File: src/rtl/apb_m_ctrl_pkg.sv
// -----------------------------------------------------------------------------
// apb_m_ctrl_pkg
// Shared types and defaults for the APB initiator slice.
//   APB_ADDR_W / APB_DATA_W : default bus widths (4-bit address, 8-bit data)
//   apb_m_state_e           : initiator FSM states
//   apb_cmd_t               : packed single-transfer command {write, addr, wdata}
// -----------------------------------------------------------------------------
package apb_m_ctrl_pkg;

    localparam int unsigned APB_ADDR_W = 4;
    localparam int unsigned APB_DATA_W = 8;

    typedef enum logic [1:0] {
        IDLE   = 2'd0,
        SETUP  = 2'd1,
        ACCESS = 2'd2
    } apb_m_state_e;

    typedef struct packed {
        logic                  write;
        logic [APB_ADDR_W-1:0] addr;
        logic [APB_DATA_W-1:0] wdata;
    } apb_cmd_t;

endpackage

File: src/rtl/apb_m_ctrl_if.sv
// -----------------------------------------------------------------------------
// apb_m_ctrl_if
// APB bus bundle between one initiator and one target.
//   master modport : drives paddr/psel/penable/pwrite/pwdata, samples
//                    prdata/pready/pslverr
//   slave modport  : the mirror image
// -----------------------------------------------------------------------------
interface apb_m_ctrl_if
    import apb_m_ctrl_pkg::*;
#(
    parameter int unsigned ADDR_W = APB_ADDR_W,
    parameter int unsigned DATA_W = APB_DATA_W
) ();

    logic [ADDR_W-1:0] paddr;
    logic              psel;
    logic              penable;
    logic              pwrite;
    logic [DATA_W-1:0] pwdata;
    logic [DATA_W-1:0] prdata;
    logic              pready;
    logic              pslverr;

    modport master (
        output paddr, psel, penable, pwrite, pwdata,
        input  prdata, pready, pslverr
    );

    modport slave (
        input  paddr, psel, penable, pwrite, pwdata,
        output prdata, pready, pslverr
    );

endinterface

File: src/rtl/apb_m_ctrl_wdog.sv
// -----------------------------------------------------------------------------
// apb_m_wdog
// Saturating ACCESS wait-state counter.
//   clk_i, rst_ni : clock, asynchronous active-low reset
//   clr_i         : clear counter to 0 (has priority over en_i)
//   en_i          : count one wait cycle at this edge
//   expired_o     : the count taken at this edge reaches TIMEOUT
//                   (never asserted when TIMEOUT == 0)
// -----------------------------------------------------------------------------
module apb_m_wdog #(
    parameter int unsigned TIMEOUT = 16
) (
    input  logic clk_i,
    input  logic rst_ni,
    input  logic clr_i,
    input  logic en_i,
    output logic expired_o
);

    localparam int unsigned      CNT_W = (TIMEOUT < 2) ? 1 : $clog2(TIMEOUT + 1);
    localparam logic [CNT_W-1:0] LIMIT = CNT_W'(TIMEOUT);

    logic [CNT_W-1:0] cnt_q;
    logic [CNT_W-1:0] cnt_d;
    logic [CNT_W-1:0] cnt_inc;
    logic             sat;

    assign cnt_inc = cnt_q + CNT_W'(1);
    assign sat     = (cnt_q == '1);

    always_comb begin
        cnt_d = cnt_q;
        if (clr_i) begin
            cnt_d = '0;
        end else if (en_i && !sat) begin
            cnt_d = cnt_inc;
        end
    end

    // Look-ahead compare so the controller can abort on the same edge the
    // counter reaches TIMEOUT.
    assign expired_o = (TIMEOUT != 0) && en_i && !clr_i && !sat && (cnt_inc == LIMIT);

    always_ff @(posedge clk_i or negedge rst_ni) begin
        if (!rst_ni) begin
            cnt_q <= '0;
        end else begin
            cnt_q <= cnt_d;
        end
    end

endmodule

File: src/rtl/apb_m_ctrl.sv
// -----------------------------------------------------------------------------
// apb_m_ctrl
// APB initiator: accepts one read/write command on a valid/ready port, runs
// the APB SETUP/ACCESS sequence, and returns a one-cycle response strobe with
// read data and error/timeout status. All outputs are registered.
//   pclk, presetn      : bus clock, asynchronous active-low reset
//   cmd_valid/ready    : command handshake (accept when both high at an edge)
//   cmd_write/addr/wdata : command payload
//   rsp_valid          : one-cycle completion strobe
//   rsp_rdata          : read data (0 for writes and timeouts), held
//   rsp_err            : pslverr at completion, or 1 on timeout, held
//   rsp_timeout        : completion was a timeout abort
//   apb                : APB bus (master modport)
// -----------------------------------------------------------------------------
module apb_m_ctrl
    import apb_m_ctrl_pkg::*;
#(
    parameter int unsigned ADDR_W  = APB_ADDR_W,
    parameter int unsigned DATA_W  = APB_DATA_W,
    parameter int unsigned TIMEOUT = 16
) (
    input  logic              pclk,
    input  logic              presetn,

    input  logic              cmd_valid,
    output logic              cmd_ready,
    input  logic              cmd_write,
    input  logic [ADDR_W-1:0] cmd_addr,
    input  logic [DATA_W-1:0] cmd_wdata,

    output logic              rsp_valid,
    output logic [DATA_W-1:0] rsp_rdata,
    output logic              rsp_err,
    output logic              rsp_timeout,

    apb_m_ctrl_if.master      apb
);

    apb_m_state_e      state_q;
    logic              cmd_ready_q;
    logic [ADDR_W-1:0] paddr_q;
    logic              psel_q;
    logic              penable_q;
    logic              pwrite_q;
    logic [DATA_W-1:0] pwdata_q;
    logic              rsp_valid_q;
    logic [DATA_W-1:0] rsp_rdata_q;
    logic              rsp_err_q;
    logic              rsp_timeout_q;

    logic              wd_clr;
    logic              wd_en;
    logic              wd_expired;

    // Counter is cleared on the SETUP->ACCESS edge and counts ACCESS edges
    // that see pready low.
    assign wd_clr = (state_q == SETUP);
    assign wd_en  = (state_q == ACCESS) && !apb.pready;

    apb_m_wdog #(
        .TIMEOUT (TIMEOUT)
    ) u_wdog (
        .clk_i     (pclk),
        .rst_ni    (presetn),
        .clr_i     (wd_clr),
        .en_i      (wd_en),
        .expired_o (wd_expired)
    );

    always_ff @(posedge pclk or negedge presetn) begin
        if (!presetn) begin
            state_q       <= IDLE;
            cmd_ready_q   <= 1'b0;
            paddr_q       <= '0;
            psel_q        <= 1'b0;
            penable_q     <= 1'b0;
            pwrite_q      <= 1'b0;
            pwdata_q      <= '0;
            rsp_valid_q   <= 1'b0;
            rsp_rdata_q   <= '0;
            rsp_err_q     <= 1'b0;
            rsp_timeout_q <= 1'b0;
        end else begin
            case (state_q)
                IDLE: begin
                    rsp_valid_q <= 1'b0;
                    // Accept only once cmd_ready is already visible, so the
                    // first edge after reset merely raises cmd_ready.
                    if (cmd_valid && cmd_ready_q) begin
                        paddr_q     <= cmd_addr;
                        pwrite_q    <= cmd_write;
                        pwdata_q    <= cmd_write ? cmd_wdata : '0;
                        psel_q      <= 1'b1;
                        penable_q   <= 1'b0;
                        cmd_ready_q <= 1'b0;
                        state_q     <= SETUP;
                    end else begin
                        cmd_ready_q <= 1'b1;
                    end
                end

                SETUP: begin
                    penable_q <= 1'b1;
                    state_q   <= ACCESS;
                end

                ACCESS: begin
                    if (apb.pready) begin
                        psel_q        <= 1'b0;
                        penable_q     <= 1'b0;
                        cmd_ready_q   <= 1'b1;
                        state_q       <= IDLE;
                        rsp_valid_q   <= 1'b1;
                        rsp_err_q     <= apb.pslverr;
                        rsp_timeout_q <= 1'b0;
                        rsp_rdata_q   <= pwrite_q ? '0 : apb.prdata;
                    end else if (wd_expired) begin
                        psel_q        <= 1'b0;
                        penable_q     <= 1'b0;
                        cmd_ready_q   <= 1'b1;
                        state_q       <= IDLE;
                        rsp_valid_q   <= 1'b1;
                        rsp_err_q     <= 1'b1;
                        rsp_timeout_q <= 1'b1;
                        rsp_rdata_q   <= '0;
                    end
                end

                default: begin
                    psel_q      <= 1'b0;
                    penable_q   <= 1'b0;
                    cmd_ready_q <= 1'b0;
                    state_q     <= IDLE;
                end
            endcase
        end
    end

    assign cmd_ready   = cmd_ready_q;
    assign rsp_valid   = rsp_valid_q;
    assign rsp_rdata   = rsp_rdata_q;
    assign rsp_err     = rsp_err_q;
    assign rsp_timeout = rsp_timeout_q;

    assign apb.paddr   = paddr_q;
    assign apb.psel    = psel_q;
    assign apb.penable = penable_q;
    assign apb.pwrite  = pwrite_q;
    assign apb.pwdata  = pwdata_q;

endmodule

File: src/flat_wrapper.sv
// flat-port wrapper written by rule: the top's interface ports become plain ports
module apb_m_ctrl_flat import apb_m_ctrl_pkg::*;
#(
    parameter int unsigned ADDR_W  = APB_ADDR_W,
    parameter int unsigned DATA_W  = APB_DATA_W,
    parameter int unsigned TIMEOUT = 16
)
  (pclk, presetn, cmd_valid, cmd_ready, cmd_write, cmd_addr, cmd_wdata, rsp_valid, rsp_rdata, rsp_err, rsp_timeout, apb_paddr, apb_psel, apb_penable, apb_pwrite, apb_pwdata, apb_prdata, apb_pready, apb_pslverr);
  apb_m_ctrl_if #(.ADDR_W(ADDR_W), .DATA_W(DATA_W)) apb_i ();
  input  logic pclk;
  input  logic presetn;
  input  logic cmd_valid;
  output logic cmd_ready;
  input  logic cmd_write;
  input  logic [ADDR_W-1:0] cmd_addr;
  input  logic [DATA_W-1:0] cmd_wdata;
  output logic rsp_valid;
  output logic [DATA_W-1:0] rsp_rdata;
  output logic rsp_err;
  output logic rsp_timeout;
  output wire logic [$bits(apb_i.paddr)-1:0] apb_paddr;
  output wire logic [$bits(apb_i.psel)-1:0] apb_psel;
  output wire logic [$bits(apb_i.penable)-1:0] apb_penable;
  output wire logic [$bits(apb_i.pwrite)-1:0] apb_pwrite;
  output wire logic [$bits(apb_i.pwdata)-1:0] apb_pwdata;
  input wire logic [$bits(apb_i.prdata)-1:0] apb_prdata;
  input wire logic [$bits(apb_i.pready)-1:0] apb_pready;
  input wire logic [$bits(apb_i.pslverr)-1:0] apb_pslverr;
  assign apb_paddr = apb_i.paddr;
  assign apb_psel = apb_i.psel;
  assign apb_penable = apb_i.penable;
  assign apb_pwrite = apb_i.pwrite;
  assign apb_pwdata = apb_i.pwdata;
  assign apb_i.prdata = apb_prdata;
  assign apb_i.pready = apb_pready;
  assign apb_i.pslverr = apb_pslverr;
  apb_m_ctrl #(.ADDR_W(ADDR_W), .DATA_W(DATA_W), .TIMEOUT(TIMEOUT)) u_core (.pclk(pclk), .presetn(presetn), .cmd_valid(cmd_valid), .cmd_ready(cmd_ready), .cmd_write(cmd_write), .cmd_addr(cmd_addr), .cmd_wdata(cmd_wdata), .rsp_valid(rsp_valid), .rsp_rdata(rsp_rdata), .rsp_err(rsp_err), .rsp_timeout(rsp_timeout), .apb(apb_i));
endmodule
File: config.mk
export PLATFORM = asap7
export DESIGN_NAME = apb_m_ctrl_flat
export DESIGN_NICKNAME = d
export VERILOG_FILES = /design/src/rtl/apb_m_ctrl_pkg.sv /design/src/rtl/apb_m_ctrl_if.sv /design/src/rtl/apb_m_ctrl_wdog.sv /design/src/rtl/apb_m_ctrl.sv /design/src/flat_wrapper.sv
export SDC_FILE = /design/constraint.sdc
export NUM_CORES = 1
export LEC_CHECK = 0
export ABC_AREA = 0
export BUFFER_PORTS_ARGS = -buffer_cell BUFx2_ASAP7_75t_R
export CAP_MARGIN = 15
export CORE_UTILIZATION = 53
export CORNER = TC
export CTS_CLUSTER_DIAMETER = 40
export CTS_CLUSTER_SIZE = 30
export DETAILED_ROUTE_END_ITERATION = 7
export PLACE_DENSITY = 0.8
export SLEW_MARGIN = 15
export SYNTH_ARGS = -nofsm -noshare
export SYNTH_HDL_FRONTEND = slang
export SYNTH_SLANG_ARGS = --single-unit
File: constraint.sdc
# times in ps, capacitances in fF
create_clock -name pclk -period 295 [get_ports pclk]
set_input_delay 29.5 -clock pclk [delete_from_list [all_inputs] [get_ports pclk]]
set_output_delay 29.5 -clock pclk [all_outputs]
set_load 1 [all_outputs]
### After elaboration in Yosys (flattened, before gate mapping)

Cells that the tools add are included.

| storage, ports and cells | value |
|---|---|
| register bits after elaboration | 34 |
| output and inout bits | 27 |
| word-level logic and storage cells | 62 |

| operators by class | value |
|---|---|
| $add $sub $neg | 1 |
| equality and inequality tests | 6 |
| mux-type cells | 23 |
| bitwise gates (word level) | 1 |
| reduce and logical (&&, ||, !) cells | 19 |

Operators by type and width:

| cell | count |
|---|---|
| 8-bit 2-to-1 mux | 4 |
| 5-bit equality test, second input constant | 2 |
| 5-bit 2-to-1 mux | 2 |
| 2-bit AND reduction | 5 |
| 1-bit 2-to-1 mux | 9 |
| 1-bit one-hot mux with 3 select lines | 3 |
| 1-bit logical AND | 6 |
| 2-bit 2-to-1 mux | 3 |
| 2-bit one-hot mux with 3 select lines | 1 |
| 2-bit nonzero test | 3 |
| 5-bit by 1-bit adder with 5-bit output, second input constant | 1 |
| 1-bit logical NOT | 3 |
| 3-bit != test, second input constant | 1 |
| 3-bit AND reduction | 1 |
| 2-bit by 1-bit equality test with 1-bit output, second input constant | 1 |
| 2-bit equality test, second input constant | 1 |
| 2-bit logical NOT | 1 |
| 2-bit by 1-bit != test with 1-bit output, second input constant | 1 |
| 1-bit one-hot mux with 2 select lines | 1 |
| 1-bit NOT | 1 |

### Depth between registers and ports, before layout

Gate-level depths: netlist (run 1).

| logic depth | value |
|---|---|
| word-level depth | 8 |
| gate-level depth with buffers | 5 |

### Hierarchy

A second synthesis (run 1) with hierarchy kept.

| second synthesis, totals | value |
|---|---|
| cell total of the unflattened synthesis | 162 |
| area, all modules | 22.993 um^2 |

By module, submodules not included:

| module | instances | cells each | area each (um^2) |
|---|---|---|---|
| apb_m_ctrl | 1 | 131 | 18.910 |
| apb_m_wdog | 1 | 31 | 4.082 |

### Worst setup path after synthesis (run 1)

Ideal clock, no wire load.

| timing | value |
|---|---|
| path type | register to register |
| from | reg u_core.u_wdog.cnt_q[1] |
| to | reg u_core.rsp_valid_q, in the netlist u_core.rsp_valid |
| data arrival time | 194.3 ps |
| data required time | 270.7 ps |
| path slack | 76.4 ps |
| stages on the path, launching flop included | 6 |
| period minus slack after synthesis | 218.6 ps |
| path through | DFFASRHQNx1 > BUFx6f > OR4x2 > OA21x2 > BUFx6f > AOI21x1 |

| between the ends | value |
|---|---|
| word-level cells in the longest chain between the ends | 6 |

Ends and longest elaborated chain:

| element | line | text |
|---|---|---|
| start: declaration | apb_m_ctrl_wdog.sv:23 | `logic [CNT_W-1:0] cnt_q;` |
| start signal: assignment | apb_m_ctrl_wdog.sv:48 | `cnt_q <= cnt_d;` |
| branches (longest 3 deep; another with 5-bit by 1-bit adder with 5-bit output) | n/a |  |
| 1-bit logical AND * | apb_m_ctrl_wdog.sv:42 | `assign expired_o = (TIMEOUT != 0) && en_i && !clr_i && !sat && (cnt_inc == LIMIT);` |
| 3-bit != test (no line) * | n/a |  |
| 2-bit AND reduction (no line) * | n/a |  |
| end signal: assignment | apb_m_ctrl.sv:79 | `rsp_valid_q <= 1'b0;` |
| end signal: assignment | apb_m_ctrl.sv:86 | `rsp_valid_q <= 1'b0;` |
| end signal: assignment | apb_m_ctrl.sv:113 | `rsp_valid_q <= 1'b1;` |
| end: declaration | apb_m_ctrl.sv:46 | `logic rsp_valid_q;` |

Mark *: on every way between the ends.
A chain may end at the register's enable or synchronous reset.

### Worst setup path in the final report (run 1)

| timing | value |
|---|---|
| from | reg u_core.penable_q, in the netlist u_core.apb.penable |
| to | out apb_penable |

RTL lines:

| element | line | text |
|---|---|---|
| start: declaration | apb_m_ctrl.sv:43 | `logic penable_q;` |
| start signal: assignment | apb_m_ctrl.sv:76 | `penable_q <= 1'b0;` |
| start signal: assignment | apb_m_ctrl.sv:94 | `penable_q <= 1'b0;` |
| start signal: assignment | apb_m_ctrl.sv:103 | `penable_q <= 1'b1;` |
| end: declaration | flat_wrapper.sv:23 | `output wire logic [$bits(apb_i.penable)-1:0] apb_penable;` |

No word-level cell between the ends.

==> results of run 1 <==
-- worst max path at each step --
stage                  endpoint  slack, ps  cells past startpoint              startpoint
6_report            apb_penable         34                      3      u_core.apb.penable
5_1_grt             apb_penable         23                      3      u_core.apb.penable
4_1_cts             apb_penable         33                      3      u_core.apb.penable
3_5_place_dp   u_core.cmd_ready         42                      3      u_core.apb.penable
3_3_place_gp   u_core.cmd_ready         45                      3      u_core.apb.penable
2_1_floorplan  u_core.rsp_valid         76                      5  u_core.u_wdog.cnt_q[1]
-- layout make-up --
type / instances / area, sq um / share of cell area [%]
tie: 33 / 1.44 / 4.39
timing repair buffer: 59 / 4.37 / 13.3
clock inverter: 2 / 0.146 / 0.443
inverter: 33 / 1.44 / 4.39
sequential: 33 / 12.5 / 38.0
multi-input combinational: 91 / 10.9 / 33.3
tap: 50 / 1.46 / 4.43
clock buffer: 6 / 0.569 / 1.73
-- worst max-delay path, cell delays in order, from the launching register on --
cell,delay [ps]
DFFASRHQNx1,94
INVx1,26
BUFx3,34
BUFx2,25
-- state kept, by name, summed over array words and instances (netlist names) --
signal	flops
u_core.apb.pwdata	8
u_core.apb.paddr	4
u_core.cmd_ready	1
u_core.apb.psel	1
u_core.u_wdog.cnt_q	5
u_core.rsp_valid	1
u_core.state_q	1
u_core.rsp_err	1
u_core.rsp_rdata	8
u_core.apb.pwrite	1
u_core.apb.penable	1
u_core.rsp_timeout	1
-- metal layers --
metal,routed length (microns),up-vias,track usage (%)
M1,-,757,-
M5,43,0,4.14
M7,0,-,0
M2,169,1070,16.3
M6,0,0,0
M4,56,46,3.39
M3,237,142,15.8
-- logic make-up (layout without fill, tap and decap cells) --
family,Yosys count,after routing
AO/OA/AOI/OAI,51,51
buffers and inverters,47,100
AND/OR/NAND/NOR,40,40
flip-flops,33,33
other,1,33
-- through the flow --
step	instances	instance area, sq um
floorplan	204	27.6
global placement	297	32.0
detailed placement	297	32.0
CTS	307	32.9
global route	307	32.9
finish	307	32.9
-- cells in the final DEF (no fill, tap or decap), types with 2 or more instances in the layout --
master and count:
OR3x1 3, AO21x1 17, AOI211x1 2, BUFx3 5
AND5x1 18, OA21x2 13, BUFx2 59, AOI221x1 2
NOR2x1 2, AOI21x1 2, OR4x1 3, OR5x1 2
TIEHIx1 33, AND4x1 6, INVx1 33, DFFASRHQNx1 33
OA211x2 2, AND2x2 3, AO211x2 8, INVx3 2
-- power breakdown --
part           total, uW  leakage (uW)  switching [uW]  internal, uW
combinational        279        0.0143             142           137
sequential           209       0.00559            28.8           180
clock               80.9      0.000801            46.7          34.2
==> summary.md, run 1 <==
| Metric | Value |
|---|---|
| VDD IR-drop max | `3960 uV` |
| DP Wirelength | `between 300 and 400 microns` |
| Post-layout min period | `around 260 ps` |
| CP startpoint kind | `register` |
| Hold Slack | `5.36 ps` |
| Die Area | `81.5 sq um` |
| CP arrival | `232 ps` |
| Part of the cycle the worst path needs | `roughly 89%` |
| Relative slew slack | `roughly 55%` |
| Wire per inst | `1.65 microns` |
| Leading area contributor after synthesis | `DFFASRHQNx1` |
| I/O Buffers | `52` |
| P&R area growth vs syn | `25.6%` |
| Worst r2r path cells | `3` |
| Reg clk slew, reported paths | `about 33 ps` |
| Hold Path Depth | `3` |
| Fin Setup TNS | `0 ps` |
| Flop2flop setup slack | `36 ps` |
| RSZ-0062 raised after global routing | `no` |
| Yosys warning total | `1` |
| Max FO, Critical Path | `14` |
| Die Ht | `between 9 and 10 microns` |
| Setup Crit Path Kind | `reg -> out` |
| Core ar. | `roughly 47 sq um` |
| Asr flop ratio synth | `100%` |
| Mapped Avg Cell Area | `approximately 0.15 sq um` |
| CTS Hold Bufs | `2` |
| Status | `complete, no violations` |
| Grt total ovfl | `0` |
| Post-Place Setup Slack | `41.7 ps` |
| TritonRoute pass-1 iters | `4` |
| Adder-cell share of the synthesized area | `0%` |
| Number of CTS-inserted buffers | `5` |
| Compound-gate portion of the synthesized area | `25.3%` |
| XOR/XNOR share of the synthesized area | `0%` |
| Pwr Total | `568 uW` |
| RR Startpoint | `u_core.apb.penable` |
| Hold endpoint | `u_core.apb.paddr[0]` |
| Antenna diode count | `0` |
| Overall Global Routing Usage | `under 10%` |
| Io pins | `53` |
| Post-CTS Resized | `0` |
| Top FF cell, synth | `DFFASRHQNx1` |
| Post-Synthesis Cells | `172` |
| Number of global-route vias before repair | `1872` |
| H-tree depth | `2` |
| Critical Path RT | `about 270 ps` |
| Skew-Pair Late Insertion Delay | `between 50 and 60 ps` |
| Initial Util | `55.7%` |
| Max clock buf depth | `2` |
| Final Hold Viols | `0` |
| CTS tree | `built` |
| Mapped cell area | `approximately 26 sq um` |
| Synth unique cells | `27` |
| Fillers | `262` |
| Clk root buf | `BUFx2` |
| Simple-gate portion of the synthesized area | `16.5%` |
| Cell Rows | `25` |
| RD Place Congestion | `0.531` |
| Vias | `2015` |
| R2r endpoint | `u_core.cmd_ready` |
| Max-slew violations | `0` |
| Layout Nets | `between 200 and 300` |
| #FFs+latches synth | `33` |
| Post-synthesis sequential area ratio | `47.8%` |
| DRC | `0` |
| Vias per inst | `approximately 6.6` |
| Top-area cell type share of the netlist area | `47.8%` |
| Largest family of logic cells by synthesized area | `compound AO/OA/AOI/OAI gates` |
| Post-Route WL | `507 microns` |
| Final Setup Violations | `0` |
| Utilization after layout | `70.0%` |
| Tightest Pin Transition | `145 ps` |
| DRT antenna net count | `0` |
| Leak Pwr | `a little over 0.02 uW` |
| Post-synth top cells | `DFFASRHQNx1, INVx1, AND5x1, AO21x1, OA21x2` |
| DRT iter0 DRCs | `91` |
| First-pass GRT wire length | `809 microns` |
| Power density over the cells | `17300 mW/mm^2` |
| Die Width | `9.03 microns` |
| Worst Skew | `4.22 ps` |
| Sink Count | `33` |
| MaxCap Viol Count | `0` |
| Max Fclk | `about 3.8 GHz` |
| Largest net degree at the start of global routing | `34` |
| Post-CTS setup buffers | `0` |
| Hold Crit Start | `cmd_addr[0]` |
| Share of cells above drive strength 1 | `between 30% and 40%` |
| PnR worst setup slack | `33.7 ps` |
| Main area contributors after synthesis | `DFFASRHQNx1, AND5x1, AO211x2, AO21x1, INVx1` |
| Hold Crit Class | `in -> reg` |
| CP endpoint kind | `output pin` |
Power figures use the tool's default switching activity.
==> run 2: changes to the inputs <==
CORE_UTILIZATION = 48   (was 53)
PLACE_DENSITY = 0.77   (was 0.8)
clock period = 222 ps   (was 295 ps; I/O delays follow)
==> summary.md, run 2 (same netlist as run 1, synthesis figures left out) <==
| Metric | Value |
|---|---|
| Cell Rows | `27` |
| Clock power frac | `16.1%` |
| Hold Path Depth | `3` |
| Combinational group share of total power | `51.1%` |
| Layout Nets | `299` |
| Post-Route WL | `535 microns` |
| Setup Crit Path Kind | `reg -> out` |
| Status | `complete, no violations` |
| Max incr delay on CP | `66 ps` |
| Die Ht | `9.39 microns` |
| CP arrival | `190 ps` |
| Most frequent cells in the layout | `BUFx2, INVx1, DFFASRHQNx1, TIEHIx1, AND5x1` |
| DP Wirelength | `389 microns` |
| Die Width | `between 9 and 10 microns` |
| Max-slew violations | `0` |
| CTS tree | `built` |
| Largest net degree at the start of global routing | `34` |
| M4 WL | `between 40 and 50 microns` |
| Final Setup Violations | `0` |
| Antenna diode count | `0` |
| Max clock buf depth | `2` |
| M3 wire length | `258 microns` |
| Number of CTS-inserted buffers | `5` |
| Max FO, Critical Path | `14` |
| P&R area growth vs syn | `32.7%` |
| H-tree depth | `2` |
| Final Hold Viols | `0` |
| P_int | `just over 500 uW` |
| TritonRoute pass-1 iters | `3` |
| First-pass GRT wire length | `858 microns` |
| Overall Global Routing Usage | `7.60%` |
| Power density over the cells | `23300 mW/mm^2` |
| MaxCap Viol Count | `0` |
| Tightest Pin Transition | `roughly 140 ps` |
| Sequential power share | `between 30% and 40%` |
| Relative slew slack | `55.6%` |
| Die Area | `88.1 sq um` |
| RD Place Congestion | `0.494` |
| Skew-Pair Late Insertion Delay | `slightly above 50 ps` |
| Hold Slack | `5.36 ps` |
| Reg clk slew, reported paths | `31 ps` |
| DRT iter0 DRCs | `87` |
| Switching Share | `35.9%` |
| Io pins | `53` |
| RSZ-0062 raised after global routing | `no` |
| Sink Count | `33` |
| PnR worst setup slack | `9.75 ps` |
| CP endpoint kind | `output pin` |
| Wire per inst | `1.63 microns` |
| DRC | `0` |
| Share of cells above drive strength 1 | `41.6%` |
| Clk root buf | `BUFx2` |
| Crit-path cells | `INVx1, BUFx4f, BUFx2` |
| VDD IR-drop max | `5900 uV` |
| Number of global-route vias before repair | `1997` |
| Initial Util | `48.9%` |
| DRT antenna net count | `0` |
| Max Fclk | `4.71 GHz` |
| Fin Setup TNS | `0 ps` |
| Hold Crit Class | `in -> reg` |
| Slowest stage cell, crit path | `DFFASRHQNx1` |
| Post-Place Setup Slack | `7.98 ps` |
| Worst r2r path cells | `4` |
| Grt total ovfl | `0` |
| Critical Path RT | `200 ps` |
| I/O Buffers | `52` |
| Vias per inst | `6.35` |
| CP startpoint kind | `register` |
| Core ar. | `53.5 sq um` |
| Commonest non-fill, non-tap cell in the layout | `BUFx2` |
| Worst Skew | `4.51 ps` |
| P_sw | `291 uW` |
| Leak Pwr | `0.0232 uW` |
| Post-layout min period | `212 ps` |
| Vias | `2084` |
| Part of the cycle the worst path needs | `between 90 and 100%` |
| WL M2 | `195 microns` |
## run 2: cell count changes in the layout (fill, tap and decap cells not counted), sizes merged
cell | before | now
BUF | 65 | 83
INV | 35 | 33
OA21 | 13 | 14
## run 2: cell type report
type / instances / area, sq um
timing repair buffer: 75 / 5.80
inverter: 33 / 1.44
tap: 54 / 1.57
tie: 33 / 1.44
clock buffer: 8 / 0.919
multi-input combinational: 92 / 11.1
fill: 298 / 18.8
sequential: 33 / 12.5
## run 2: metrics by stage
step	instance area [sq um]	util (%)	total power, uW	cells
floorplan	27.6	-	566	204
global placement	33.0	61.6	669	310
detailed placement	33.0	61.6	673	310
CTS	34.4	64.3	805	325
global route	34.7	64.9	840	328
finish	34.7	64.9	810	328
## run 2: power by group through the flow
stage                     Clock [uW]  Sequential [uW]  Combinational [uW]
final                            130              266                 414
after global routing             137              269                 435
after CTS                        132              268                 406
after detailed placement           0              274                 399
after global placement             0              273                 396
after floorplan                    0              271                 295
## run 2: critical path: cells and delay by family (launching register included)
family	cells	cell delay, ps
flops	1	66
buf+inv	3	71
## run 2: repair_timing
| item | CTS | global route |
|---|---|---|
| setup buffers | 1 | 2 |
| hold buffers | 6 | 0 |
| pin swaps | 0 | 0 |
| endpoints found under the hold margin | 38 | 0 |
| gates resized for setup | 0 | 1 |
| setup endpoints to repair | 1 | 3 |
| gates cloned | 0 | 1 |
## run 2: per-layer routing
| layer | up-vias | part of all wire, % | track usage [%] |
|---|---|---|---|
| M2 | 1120 | 36 | 16.0 |
| M7 | - | 0 | 0 |
| M4 | 43 | 9.2 | 2.56 |
| M1 | 793 | - | - |
| M3 | 128 | 48 | 15.5 |
| M6 | 0 | 0 | 0 |
| M5 | 0 | 6.0 | 3.12 |
## run 2: final timing paths
| kind | from | end | slack (ps) |
|---|---|---|---|
| max reg2reg | u_core.cmd_ready | u_core.apb.pwdata[7] | 11 |
| max in group asynchronous | presetn | u_core.apb.pwdata[6] | 183 |
| min reg2reg | u_core.rsp_timeout | u_core.rsp_timeout | 60 |
| max | u_core.apb.penable | apb_penable | 10 |
| min | cmd_wdata[1] | u_core.apb.pwdata[1] | 5 |
| min in group asynchronous | presetn | u_core.apb.paddr[0] | 6 |
==> run 3: changes to the inputs <==
GPL_TIMING_DRIVEN = 0   (was unset)
==> summary.md, run 3 (same netlist as run 1, synthesis figures left out) <==
| Metric | Value |
|---|---|
| Status | `complete, no violations` |
| Final Setup Violations | `0` |
| Wire per inst | `1.70 microns` |
| Switching Share | `37.5%` |
| Layout Nets | `306` |
| Post-layout min period | `~220 ps` |
| M4 WL | `60 microns` |
| DP Wirelength | `408 microns` |
| Final Non-Filler Cells | `between 300 and 400` |
| Flop2flop setup slack | `between 0.9 and 1 ps` |
| Grt total ovfl | `0` |
| Leak Pwr | `0.0241 uW` |
| Max-slew violations | `0` |
| Clock power frac | `12.8%` |
| Worst Skew | `between 4 and 5 ps` |
| MaxCap Viol Count | `0` |
| Relative slew slack | `55.0%` |
| Post-placement cell area | `between 30 and 40 sq um` |
| Pwr Total | `802 uW` |
| Max Fclk | `4.52 GHz` |
| Reg clk slew, reported paths | `31 ps` |
| Vias per inst | `6.41` |
| H-tree depth | `2` |
| Max clock buf depth | `2` |
| Die Area | `~88 sq um` |
| DRT iter0 DRCs | `91` |
| M3 wire length | `roughly 280 microns` |
| Share of cells above drive strength 1 | `43.8%` |
| Setup Crit Path Kind | `reg -> reg` |
| Cell Rows | `27` |
| Part of the cycle the worst path needs | `99.6%` |
| CP arrival | `about 250 ps` |
| Clk root buf | `BUFx2` |
| Finished Cell Area | `35.2 sq um` |
| Worst Setup EP | `u_core.rsp_valid` |
| Hold Path Depth | `3` |
| Final Hold Viols | `0` |
| Number of global-route vias before repair | `2113` |
| Power density over the cells | `~23000 mW/mm^2` |
| Io pins | `53` |
| First-pass GRT wire length | `roughly 940 microns` |
| Antenna diode count | `0` |
| Number of CTS-inserted buffers | `5` |
| DRT antenna net count | `0` |
| CP endpoint kind | `register` |
| Most frequent cells in the layout | `BUFx2, DFFASRHQNx1, TIEHIx1, INVx1` |
| Fillers | `290` |
| Tightest Pin Transition | `144 ps` |
| Sequential power share | `about a third` |
| CP startpoint kind | `register` |
| RD Place Congestion | `0.496` |
| P_sw | `301 uW` |
| RSZ-0062 raised after global routing | `yes` |
| Initial Util | `48.9%` |
| TritonRoute pass-1 iters | `3` |
| Fin Setup TNS | `0 ps` |
| CTS tree | `built` |
| Critical Path RT | `254 ps` |
| WL M2 | `187 microns` |
| Placed cell count | `a little over 300` |
| Sink Count | `33` |
| Die Ht | `~9.4 microns` |
| I/O Buffers | `52` |
| Core ar. | `53.5 sq um` |
| Hold Crit Start | `cmd_addr[3]` |
| RR Startpoint | `u_core.u_wdog.cnt_q[1]` |
| R2r endpoint | `u_core.rsp_valid` |
| Skew-Pair Late Insertion Delay | `between 50 and 60 ps` |
| Overall Global Routing Usage | `8.35%` |
| Commonest non-fill, non-tap cell in the layout | `BUFx2` |
| Post-Route WL | `around 570 microns` |
| Die Width | `9.39 microns` |
| P&R area growth vs syn | `34.4%` |
| Vias | `2149` |
| Largest net degree at the start of global routing | `34` |
| DRC | `0` |
| Combinational group share of total power | `53.7%` |
| Hold Slack | `1.72 ps` |
| VDD IR-drop max | `around 6400 uV` |
| Setup crit start | `u_core.u_wdog.cnt_q[1]` |
| Hold Crit Class | `in -> reg` |
| P_int | `501 uW` |
| Max FO, Critical Path | `5` |
| Worst r2r path cells | `5` |
## run 3: repair_timing
item | CTS | global route
resized for setup | 7 | 3
gates cloned | 1 | 0
setup endpoints to repair | 27 | 23
setup buffers | 11 | 3
endpoints found under the hold margin | 35 | 1
hold buffers | 3 | 1
pin swaps | 0 | 1
## run 3: power groups by stage
stage                     sequential (uW)  clock [uW]  combinational [uW]
after detailed placement              276           0                 396
after global routing                  272         108                 454
after global placement                275           0                 392
after CTS                             268         104                 432
final                                 268         103                 431
after floorplan                       271           0                 295
## run 3: final cells by class
cell class | count | area [sq um] | area share (%)
Inverter | 33 | 1.47 | 4.19
Clock inverter | 1 | 0.0729 | 0.207
Tap cell | 54 | 1.57 | 4.48
Tie cell | 33 | 1.44 | 4.10
Timing Repair Buffer | 71 | 5.42 | 15.4
Clock buffer | 7 | 0.612 | 1.74
Buffer | 12 | 1.12 | 3.19
Sequential cell | 33 | 12.5 | 35.6
Multi-Input combinational cell | 91 | 10.9 | 31.1
## run 3: metal layers
layer	share of wire, %	global-route usage [%]
M6	0	0
M4	11	2.79
M2	33	17.1
M5	7.0	3.80
M7	0	0
M3	50	17.1
## run 3: per-stage QoR
step	utilization [%]	setup WS [ps]
2_1_floorplan	-	3.40
3_3_place_gp	61.5	-11.0
5_1_grt	65.7	-5.16
6_report	65.7	0.971
4_1_cts	65.4	-1.20
3_5_place_dp	61.5	-12.8
## run 3: worst max-delay path, cell delays in order (launching register included)
cell and delay [ps]:
DFFASRHQNx1 65, BUFx6f 22, OR4x2 49, OA21x2 33, BUFx6f 22, AOI21x1 12
## run 3: worst min path at each step
| stage | slack (ps) | endpoint |
|---|---|---|
| 6_report | 2 | u_core.apb.paddr[3] |
| 3_5_place_dp | 52 | u_core.apb.paddr[0] |
| 2_1_floorplan | 1 | u_core.apb.paddr[0] |
| 4_1_cts | 0.4 | u_core.apb.paddr[0] |
| 3_3_place_gp | 52 | u_core.apb.paddr[2] |
| 5_1_grt | 0.09 | u_core.apb.paddr[3] |
